### src/rtl/ddr2_tg_pkg.sv
// Shared types and constants for the DDR2 FIFO traffic generator.
// Pattern modes, FSM states, LFSR seed/taps and a busy helper.
package ddr2_tg_pkg;

   typedef enum logic [1:0] {
      PAT_INC  = 2'd0,
      PAT_WALK = 2'd1,
      PAT_LFSR = 2'd2,
      PAT_ALT  = 2'd3
   } pat_mode_e;

   typedef enum logic [2:0] {
      IDLE,
      DELAY,
      WRITE,
      READ,
      DRAIN,
      DONE
   } tg_state_e;

   // x^32 + x^22 + x^2 + x + 1 -> state bits 31, 21, 1, 0
   localparam logic [31:0] LFSR_SEED = 32'h0000_0001;
   localparam logic [31:0] LFSR_TAPS = 32'h8020_0003;

   function automatic logic is_busy(tg_state_e s);
      return !(s == IDLE || s == DONE);
   endfunction

endpackage

### src/rtl/ddr2_fifo_traffic_gen_if.sv
// FIFO-side bundle between the traffic generator and the DDR2 FIFO.
// master: drives wr_en/wr_data/rd_en; slave: drives full/empty/read data.
interface ddr2_fifo_traffic_gen_if #(
   parameter int DATA_W = 32
) ();

   logic              wr_full;
   logic              wr_en;
   logic [DATA_W-1:0] wr_data;
   logic              rd_empty;
   logic              rd_en;
   logic              rd_valid;
   logic [DATA_W-1:0] rd_data;

   modport master (
      input  wr_full,
      output wr_en,
      output wr_data,
      input  rd_empty,
      output rd_en,
      input  rd_valid,
      input  rd_data
   );

   modport slave (
      output wr_full,
      input  wr_en,
      input  wr_data,
      output rd_empty,
      input  rd_en,
      output rd_valid,
      output rd_data
   );

endinterface

### src/rtl/ddr2_tg_pat_gen.sv
// Pattern generator: seed_load restarts mode's sequence, advance steps it.
// Ports: clk, reset_n, seed_load, advance, mode, pattern (registered).
module ddr2_tg_pat_gen
   import ddr2_tg_pkg::*;
#(
   parameter int DATA_W = 32
) (
   input  logic              clk,
   input  logic              reset_n,
   input  logic              seed_load,
   input  logic              advance,
   input  pat_mode_e         mode,
   output logic [DATA_W-1:0] pattern
);

   logic [31:0]       lfsr_q;
   logic [31:0]       lfsr_d;
   logic [DATA_W-1:0] lfsr_w;
   logic [DATA_W-1:0] pat_d;

   function automatic logic [DATA_W-1:0] alt_seed();
      logic [DATA_W-1:0] v;
      v = '0;
      for (int i = 0; i < DATA_W; i++)
         v[i] = 1'(i % 2);
      return v;
   endfunction

   // LFSR always runs on 32 bits; the word is its low bits, zero-extended
   if (DATA_W > 32) begin : g_wide
      assign lfsr_w = {{(DATA_W-32){1'b0}}, lfsr_d};
   end else begin : g_narrow
      assign lfsr_w = lfsr_d[DATA_W-1:0];
   end

   always_comb begin
      lfsr_d = lfsr_q;
      if (seed_load)
         lfsr_d = LFSR_SEED;
      else if (advance && mode == PAT_LFSR)
         lfsr_d = {lfsr_q[30:0], ^(lfsr_q & LFSR_TAPS)};
   end

   always_comb begin
      pat_d = pattern;
      if (seed_load) begin
         unique case (mode)
            PAT_INC:  pat_d = '0;
            PAT_WALK: pat_d = DATA_W'(1);
            PAT_LFSR: pat_d = lfsr_w;
            PAT_ALT:  pat_d = alt_seed();
         endcase
      end else if (advance) begin
         unique case (mode)
            PAT_INC:  pat_d = pattern + 1'b1;
            PAT_WALK: pat_d = {pattern[DATA_W-2:0],
                               pattern[DATA_W-1]};
            PAT_LFSR: pat_d = lfsr_w;
            PAT_ALT:  pat_d = ~pattern;
         endcase
      end
   end

   always_ff @(posedge clk or negedge reset_n) begin
      if (!reset_n) begin
         pattern <= '0;
         lfsr_q  <= '0;
      end else begin
         pattern <= pat_d;
         lfsr_q  <= lfsr_d;
      end
   end

endmodule

### src/rtl/ddr2_fifo_traffic_gen.sv
// Write/read-back traffic generator and checker for DDR2 FIFO bring-up.
// Ports: clk, reset_n, phy_init_done, mode, fifo (master), busy, done,
// err, err_count, pass_count.
module ddr2_fifo_traffic_gen
   import ddr2_tg_pkg::*;
#(
   parameter int DATA_W      = 32,
   parameter int BURST_LEN   = 512,
   parameter int START_DELAY = 16,
   parameter int NUM_PASSES  = 0,
   parameter int RD_LAT      = 2
) (
   input  logic        clk,
   input  logic        reset_n,
   input  logic        phy_init_done,
   input  logic [1:0]  mode,
   ddr2_fifo_traffic_gen_if.master fifo,
   output logic        busy,
   output logic        done,
   output logic        err,
   output logic [15:0] err_count,
   output logic [15:0] pass_count
);

   localparam int CW = $clog2(BURST_LEN + 1);
   localparam int DW = (START_DELAY > 0) ?
                       $clog2(START_DELAY + 1) : 1;

   if (BURST_LEN < 2 || DATA_W < 8 || DATA_W > 64 ||
       RD_LAT < 0) begin : g_bad_param
      $error("ddr2_fifo_traffic_gen: bad parameters");
   end

   tg_state_e         state_q, state_d;
   pat_mode_e         mode_q, mode_d, gen_mode;
   logic [DW-1:0]     dly_q, dly_d;
   logic [CW-1:0]     wr_cnt_q, wr_cnt_d;
   logic [CW-1:0]     rd_cnt_q, rd_cnt_d;
   logic [CW-1:0]     chk_cnt_q, chk_cnt_d;
   logic              wr_en_q, wr_en_d;
   logic              rd_en_q, rd_en_d;
   logic              seed, pass_end;
   logic              chk_vld, miss;
   logic [DATA_W-1:0] exp_pat;
   int                wr_tot, rd_tot, chk_tot;

   // Words already strobed plus the one in flight this cycle
   always_comb begin
      wr_tot  = int'(wr_cnt_q) + int'(wr_en_q);
      rd_tot  = int'(rd_cnt_q) + int'(rd_en_q);
      chk_vld = fifo.rd_valid &&
                (state_q == READ || state_q == DRAIN);
      chk_tot = int'(chk_cnt_q) + int'(chk_vld);
      miss    = chk_vld && (fifo.rd_data != exp_pat);
   end

   always_comb begin
      state_d   = state_q;
      mode_d    = mode_q;
      dly_d     = dly_q;
      wr_cnt_d  = wr_cnt_q + CW'(wr_en_q);
      rd_cnt_d  = rd_cnt_q + CW'(rd_en_q);
      chk_cnt_d = chk_cnt_q + CW'(chk_vld);
      wr_en_d   = 1'b0;
      rd_en_d   = 1'b0;
      seed      = 1'b0;
      pass_end  = 1'b0;
      unique case (state_q)
         IDLE: begin
            if (phy_init_done) begin
               state_d = DELAY;
               dly_d   = '0;
            end
         end
         DELAY: begin
            if (int'(dly_q) + 1 >= START_DELAY) begin
               state_d   = WRITE;
               mode_d    = pat_mode_e'(mode);
               seed      = 1'b1;
               wr_cnt_d  = '0;
               rd_cnt_d  = '0;
               chk_cnt_d = '0;
            end else begin
               dly_d = dly_q + DW'(1);
            end
         end
         WRITE: begin
            wr_en_d = !fifo.wr_full && wr_tot < BURST_LEN;
            if (wr_tot == BURST_LEN) begin
               state_d  = READ;
               wr_cnt_d = '0;
            end
         end
         READ: begin
            rd_en_d = !fifo.rd_empty && rd_tot < BURST_LEN;
            if (rd_tot == BURST_LEN) begin
               state_d  = DRAIN;
               rd_cnt_d = '0;
            end
         end
         DRAIN: begin
            // Last word is compared on this edge, before the reseed
            if (chk_tot >= BURST_LEN) begin
               pass_end  = 1'b1;
               seed      = 1'b1;
               chk_cnt_d = '0;
               if (NUM_PASSES != 0 &&
                   int'(pass_count) + 1 == NUM_PASSES)
                  state_d = DONE;
               else
                  state_d = WRITE;
            end
         end
         DONE: begin
         end
         default: state_d = IDLE;
      endcase
   end

   always_ff @(posedge clk or negedge reset_n) begin
      if (!reset_n) begin
         state_q    <= IDLE;
         mode_q     <= PAT_INC;
         dly_q      <= '0;
         wr_cnt_q   <= '0;
         rd_cnt_q   <= '0;
         chk_cnt_q  <= '0;
         wr_en_q    <= 1'b0;
         rd_en_q    <= 1'b0;
         err        <= 1'b0;
         err_count  <= '0;
         pass_count <= '0;
      end else begin
         state_q   <= state_d;
         mode_q    <= mode_d;
         dly_q     <= dly_d;
         wr_cnt_q  <= wr_cnt_d;
         rd_cnt_q  <= rd_cnt_d;
         chk_cnt_q <= chk_cnt_d;
         wr_en_q   <= wr_en_d;
         rd_en_q   <= rd_en_d;
         if (miss) begin
            err <= 1'b1;
            if (err_count != 16'hFFFF)
               err_count <= err_count + 16'd1;
         end
         if (pass_end)
            pass_count <= pass_count + 16'd1;
      end
   end

   // Mode is taken live on the DELAY exit edge, latched afterwards
   assign gen_mode = (state_q == DELAY) ?
                     pat_mode_e'(mode) : mode_q;

   ddr2_tg_pat_gen #(.DATA_W(DATA_W)) u_wr_gen (
      .clk       (clk),
      .reset_n   (reset_n),
      .seed_load (seed),
      .advance   (wr_en_q),
      .mode      (gen_mode),
      .pattern   (fifo.wr_data)
   );

   ddr2_tg_pat_gen #(.DATA_W(DATA_W)) u_exp_gen (
      .clk       (clk),
      .reset_n   (reset_n),
      .seed_load (seed),
      .advance   (chk_vld),
      .mode      (gen_mode),
      .pattern   (exp_pat)
   );

   assign fifo.wr_en = wr_en_q;
   assign fifo.rd_en = rd_en_q;
   assign busy       = is_busy(state_q);
   assign done       = (state_q == DONE);

endmodule

### src/flat_wrapper.sv
// flat-port wrapper written by rule: the top's interface ports become plain ports
module ddr2_fifo_traffic_gen_flat import ddr2_tg_pkg::*;
#(
   parameter int DATA_W      = 32,
   parameter int BURST_LEN   = 512,
   parameter int START_DELAY = 16,
   parameter int NUM_PASSES  = 0,
   parameter int RD_LAT      = 2
)
  (clk, reset_n, phy_init_done, mode, busy, done, err, err_count, pass_count, fifo_wr_full, fifo_wr_en, fifo_wr_data, fifo_rd_empty, fifo_rd_en, fifo_rd_valid, fifo_rd_data);
  ddr2_fifo_traffic_gen_if #(.DATA_W(DATA_W)) fifo_i ();
  input  logic clk;
  input  logic reset_n;
  input  logic phy_init_done;
  input  logic [1:0] mode;
  output logic busy;
  output logic done;
  output logic err;
  output logic [15:0] err_count;
  output logic [15:0] pass_count;
  input wire logic [$bits(fifo_i.wr_full)-1:0] fifo_wr_full;
  output wire logic [$bits(fifo_i.wr_en)-1:0] fifo_wr_en;
  output wire logic [$bits(fifo_i.wr_data)-1:0] fifo_wr_data;
  input wire logic [$bits(fifo_i.rd_empty)-1:0] fifo_rd_empty;
  output wire logic [$bits(fifo_i.rd_en)-1:0] fifo_rd_en;
  input wire logic [$bits(fifo_i.rd_valid)-1:0] fifo_rd_valid;
  input wire logic [$bits(fifo_i.rd_data)-1:0] fifo_rd_data;
  assign fifo_i.wr_full = fifo_wr_full;
  assign fifo_wr_en = fifo_i.wr_en;
  assign fifo_wr_data = fifo_i.wr_data;
  assign fifo_i.rd_empty = fifo_rd_empty;
  assign fifo_rd_en = fifo_i.rd_en;
  assign fifo_i.rd_valid = fifo_rd_valid;
  assign fifo_i.rd_data = fifo_rd_data;
  ddr2_fifo_traffic_gen #(.DATA_W(DATA_W), .BURST_LEN(BURST_LEN), .START_DELAY(START_DELAY), .NUM_PASSES(NUM_PASSES), .RD_LAT(RD_LAT)) u_core (.clk(clk), .reset_n(reset_n), .phy_init_done(phy_init_done), .mode(mode), .fifo(fifo_i), .busy(busy), .done(done), .err(err), .err_count(err_count), .pass_count(pass_count));
endmodule
### config.mk
export PLATFORM = ihp-sg13g2
export DESIGN_NAME = ddr2_fifo_traffic_gen_flat
export DESIGN_NICKNAME = d
export VERILOG_FILES = /design/src/rtl/ddr2_tg_pkg.sv /design/src/rtl/ddr2_fifo_traffic_gen_if.sv /design/src/rtl/ddr2_tg_pat_gen.sv /design/src/rtl/ddr2_fifo_traffic_gen.sv /design/src/flat_wrapper.sv
export SDC_FILE = /design/constraint.sdc
export NUM_CORES = 1
export LEC_CHECK = 0
export ABC_AREA = 1
export BUFFER_PORTS_ARGS = -buffer_cell sg13g2_buf_2
export CAP_MARGIN = 20
export CORE_MARGIN = 20
export CORE_UTILIZATION = 65
export CTS_BUF_LIST = sg13g2_buf_16
export DETAILED_ROUTE_END_ITERATION = 10
export GPL_TIMING_DRIVEN = 0
export HOLD_SLACK_MARGIN = 0.06
export PLACE_DENSITY_LB_ADDON = 0.12
export SYNTH_ARGS = -nofsm -noshare
export SYNTH_HDL_FRONTEND = slang
export SYNTH_HIERARCHICAL = 1
export SYNTH_SLANG_ARGS = --single-unit
### constraint.sdc
create_clock -name clk -period 4.01 [get_ports clk]
set_clock_uncertainty 0.05 [all_clocks]
set_input_delay 0.802 -clock clk [delete_from_list [all_inputs] [get_ports clk]]
set_output_delay 0.802 -clock clk [all_outputs]
set_load 0.005 [all_outputs]
* Word level (Yosys, flattened, before mapping) *
Index checks and enable logic that the tools add are counted.
W data, S select, Z words.

word-level totals
  input bits = 40
  word-level logic and storage cells = 111
  register bits = 203

cells by class
  mux-type cells = 37
  reduce and logical (&&, ||, !) cells = 22
  bitwise operators = 3
  equal/unequal tests = 18
  $lt $le $gt $ge = 4
  add/sub/neg operators = 12

operators with widths
  operator                 count
  $pmux W32 S4             4
  $mux W32                 8
  $add A32 B1 Y32 const B  2
  $eq A32 B11 Y1 const B   2
  $lt A32 B11 Y1 const B   2
  $not A32 Y32             2
  $reduce_xor A32 Y1       2
  $mux W10                 6
  $pmux W10 S2             3
  $add A10 B1 Y11          3
  $add A16 B1 Y16 const B  2
  $ge A32 B11 Y1 const B   1
  $ge A32 B6 Y1 const B    1
  $ne A32 B32 Y1           1
  $add A10 B1 Y10          3
  $pmux W3 S6              1
  $ne A16 B16 Y1 const B   1
  $mux W3                  5
  $mux W5                  2
  $pmux W5 S2              1
  $ne A2 B2 Y1 const B     4
  $add A5 B1 Y6 const B    1
  $eq A3 B2 Y1 const B     2
  $eq A3 B3 Y1 const B     2
  18 further kinds         35

* Longest topological paths before layout *
  word-level depth = 11
  gate-level depth with buffers = 22

* By module *
The synthesis kept the hierarchy.

modules (own cells, without submodules)
  module                 cells an instance  area an instance (µm²)  times used
  ddr2_tg_pat_gen        518                6953.8                  2
  ddr2_fifo_traffic_gen  471                7302.6                  1

* Worst setup path before layout *
OpenSTA, ideal clock, no wires.

  kind = input-to-reg
  start point = input fifo_rd_valid
  end point = register u_core.u_wr_gen.pattern[10]
  path buffers = 5
  arrival = 2.603 ns
  required time = 3.836 ns
  cell stages on the path = 15
  path slack = 1.233 ns
  cell sequence = nand3_1 > nor3_2 > nand3_1 > nor3_2 > nand3_1 > nand3_1 > and2_1 > buf_8 > buf_1 > buf_1 > nor2_1 > buf_1 > inv_1 > buf_1 > o21ai_1

between the ends
  longest elaborated chain between the ends = 9
  elaborated cells on any way between the ends = 11
  those cells by class = add/sub (1); order compare (1); mux (7); reduce/logical (2)

RTL lines
  element                line                          RTL
  from (decl)            flat_wrapper.sv:26            input wire logic [$bits(fifo_i.rd_valid)-1:0] fifo_rd_valid;
  $logic_and A1 B1 Y1 *  ddr2_fifo_traffic_gen.sv:51   chk_vld = fifo.rd_valid &&
  $add A10 B1 Y11 *      ddr2_fifo_traffic_gen.sv:53   chk_tot = int'(chk_cnt_q) + int'(chk_vld);
  $ge A32 B11 Y1 *       ddr2_fifo_traffic_gen.sv:103  if (chk_tot >= BURST_LEN) begin
  $mux W1 *              ddr2_fifo_traffic_gen.sv:103
  $pmux W1 S2 *          ddr2_fifo_traffic_gen.sv:68   unique case (state_q)
  net u_core.seed        ddr2_fifo_traffic_gen.sv:42   logic seed, pass_end;
  $mux W32               ddr2_tg_pat_gen.sv:38         if (seed_load)
  $pmux W32 S4           ddr2_tg_pat_gen.sv:54         unique case (mode)
  $mux W32               ddr2_tg_pat_gen.sv:53         end else if (advance) begin
  $mux W32               ddr2_tg_pat_gen.sv:46         if (seed_load) begin
  to (signal assigned)   ddr2_tg_pat_gen.sv:69         pattern <= pat_d;
  to (decl)              ddr2_tg_pat_gen.sv:13         output logic [DATA_W-1:0] pattern

Mark *: on every way through the listed nets, which the timed path passes. The rest lies on a longest branch. The select of a mux whose other input is x is not followed.
A chain may end at the register's enable or synchronous reset.

* Worst setup path after layout *
  start point = input fifo_rd_valid
  end point = register u_core.u_wr_gen.pattern[26]

The elaborated chain is that of the path after synthesis.

==> out/qor.yml <==
max_stage_delay_ps: 250
insertedDiodeCount: 0
topRoutingLayerUsed: "Metal5"
dp_hpwl_um: 37300
grt_pass1_vias: 10900
post_drt_wl_per_cell_um: 27.5
num_rows: 47
sequential_cell_area_mm2: 0.00994
rsz0062_at_grt: "false"
r2r-start: "u_core/state_q[2]"
synthDominantCellAreaShare_pct: 46.9
cp-end-kind: "flip-flop"
numCtsBuffers: 31
nNetsFinal: 1784
maxCapViolCount: 0
dr.first_iter.drc_count: 676
cts_htree_levels: 2
clkPwrFrac_pct: 20.5
finalCriticalPeriod_ps: 3660
hold_path.class: "reg -> reg"
area_delta_synth_final_pct: 15.2
synthTopCellsByCount: "nand2_1, dfrbpq_1, nor2_1"
power_frac_comb_pct: 33.5
synthTopCellsByArea: "dfrbpq_1, nand2_1, nor2_1"
netlist_instances: 1507
routed-wl-metal3_um: 21200
cpMostUsedCell: "buf_1"
ioPinCount: 109
worst_slew_pin_slew_ps: 575
drtPass1Iterations: 5
design_area_mm2: 0.0244
crit_buf_inv: 10
sw_frac_of_total_pct: 32.0
outcome: "completed"
min_from: "u_core/pass_count[15]"
p_switching_w: 0.00288
antenna_found_initial: 0
globalRouteTotalUtil_pct: 13.0
dpl-instance-area_mm2: 0.0229
fp.coreArea_mm2: 0.0321
ir_drop_v: 0.00705
routedLengthmetal2_um: 22800
multiInputGateArea_mm2: 0.00954
synth_cell_types: 32
drive_above_1_share_pct: 11.5
dieHeight_um: 221
dieWidth_um: 221
r2r_end: "u_core/u_wr_gen/pattern[26]"
avgSynthCellArea_um2: 14.1
dieArea_mm2: 0.0487
routed_wl_um: 48100
fin_util_pct: 76.2
synth_seq_cells: 203
report.final.setup_viol: 0
synth_nets: 1547
cts_tree: "built"
io_buffers: 108
crit_arrival_ps: 3740
seq_power_share_pct: 46.0
timing_hold_violations_final: 0
via_per_inst: 6.56
yosysTopAreaCell: "dfrbpq_1"
cellLeakagePower_nw: 625
initial_utilization_pct: 66.2
clock_sinks: 203
place_congestion: 0.533
vias: 11500
ctsResizeCount: 0
n_tap_cell: 0
post-cts-setup-buffer-count: 0
r2r_setup_slack_ps: 380
clock-root-buffer: "buf_16"
crit_required_ps: 4080
fill_cells: 1458
crit_chain: "buf_2 > nand3_1 > nor3_2 > nand3_1 > nor3_2 > nand3_1 > nand3_1 > and2_1 > buf_8 > buf_1 > buf_1 > buf_1 > nor2_1 > buf_1 > buf_1 > inv_1 > buf_1 > buf_1 > o21ai_1"
grt_max_degree: 9
clk_pin_slew_worst_paths_ps: 20
worstRegToRegCells: 22
critPathKind: "in -> reg"
relSlewSlack_pct: 77.0
final.setup.tns_ps: 0
crit_fanout: 8
grt_pass1_wl_um: 74500
ys.warnings.count: 6
max_freq_mhz: 273
fanout_violations: 0
globalRouteOverflowTotal: 0
ant_nets: 0
ys_seq_area_share_pct: 46.9
critPathLaunchType: "input pin"
route.detailed.drc: 0
synth_flop_cell: "dfrbpq_1"
whs_path_depth: 1
clk_latency_ps: 250
internal_power_w: 0.00612
slowest_stage: "buf_1"
hold_buffers: 0
min_to: "u_core/pass_count[15]"
drv_slew: 0
clockBufferDepth: 3
crit_family: "buffers and inverters"
p_per_area_mw_per_mm2: 369
fin_crit_sh_pct: 91.4
yosysMostFrequentCell: "nand2_1"
wl_metal4_um: 4000
netlist_area_mm2: 0.0212
## how the worst max path moves through the flow
stage                                   end  slack (ps)              start  cells past startpoint
2_1_floorplan   u_core/u_wr_gen/pattern[10]        1230      fifo_rd_valid                     15
3_3_place_gp    u_core/u_wr_gen/pattern[10]         410            reset_n                      1
3_5_place_dp    u_core/u_wr_gen/pattern[24]         160      fifo_rd_valid                     19
4_1_cts         u_core/u_wr_gen/pattern[26]         420      fifo_rd_valid                     19
5_1_grt        u_core/u_exp_gen/pattern[16]         110  u_core/state_q[2]                     22
6_report        u_core/u_wr_gen/pattern[26]         350      fifo_rd_valid                     19
## through the flow
step | hold WS [ps] | std cells | total power [W] | worst slack (ps)
2_1_floorplan | 196 | 1507 | 0.00601 | 1230
3_3_place_gp | 208 | 1615 | 0.00687 | 409
3_5_place_dp | 219 | 1711 | 0.00709 | 165
4_1_cts | 224 | 1745 | 0.00894 | 420
5_1_grt | 234 | 1745 | 0.00943 | 112
6_report | 224 | 1745 | 0.00901 | 345
## logic make-up (layout without fill, tap and decap cells)
family	Yosys count	count (layout)	share of synthesized area (%)
xor+xnor	69	69	4.72
flops	203	203	46.9
compound gates	256	256	12.0
buf+inv	252	490	8.14
simple gates	727	727	28.2
## power by group through the flow
stage / sequential (W) / clock [W] / combinational (W)
3_5_place_dp: 0.00416 / 0 / 0.00293
3_3_place_gp: 0.00416 / 0 / 0.00271
4_1_cts: 0.00414 / 0.00184 / 0.00296
6_report: 0.00414 / 0.00184 / 0.00302
2_1_floorplan: 0.00403 / 0 / 0.00198
5_1_grt: 0.00420 / 0.00191 / 0.00332
## sequential cells by signal, summed over array words and instances, names as in the netlist
signal,count
u_core/u_wr_gen/lfsr_q,32
u_core/err,1
u_core/fifo.wr_en,1
u_core/dly_q,5
u_core/fifo.rd_en,1
u_core/err_count,16
u_core/state_q,3
u_core/chk_cnt_q,10
u_core/u_wr_gen/pattern,32
u_core/u_exp_gen/pattern,32
u_core/mode_q,2
u_core/rd_cnt_q,10
u_core/pass_count,16
u_core/wr_cnt_q,10
u_core/u_exp_gen/lfsr_q,32
## cell type report
cell class / instances / share of cell area [%]
plain buffers: 72 / 2.98
clock buffers: 34 / 6.31
inverters: 180 / 4.09
multi-input cells: 1052 / 39.0
flip-flops and latches: 203 / 40.7
repair buffers: 204 / 6.86
## worst register-to-register path, stage by stage, from the launching register on
cell and delay (ps):
dfrbpq_1 180, buf_8 80, inv_1 40, nand3_1 170, nand2_2 100, nand3_1 160, nor3_2 200, nand3_1 190
nor3_2 160, nand3_1 230, nand3_1 180, and2_1 140, buf_8 80, buf_1 130, buf_1 140, buf_1 200
nor2_1 60, buf_1 90, buf_1 180, inv_1 210, buf_1 180, buf_1 250, o21ai_1 110
## layout by cell type (no fill, tap or decap), drive strengths merged, types with 6 or more instances in the layout
cell type	count
a221oi	24
nand3	110
nand4	18
nor2b	17
nor3	81
a22oi	51
nand2	258
a21oi	85
xnor2	41
buf	310
nor2	202
inv	180
and2	11
dfrbpq	203
nor4	6
xor2	28
o21ai	96
nand2b	15
## layer usage
| layer | up-vias | global-route usage, % |
|---|---|---|
| Metal4 | 12 | 1.06 |
| Metal2 | 5272 | 32.3 |
| Metal3 | 543 | 20.0 |
| Metal1 | 5625 | - |
| Metal5 | - | 0 |
(Power assumes the default switching activity.)
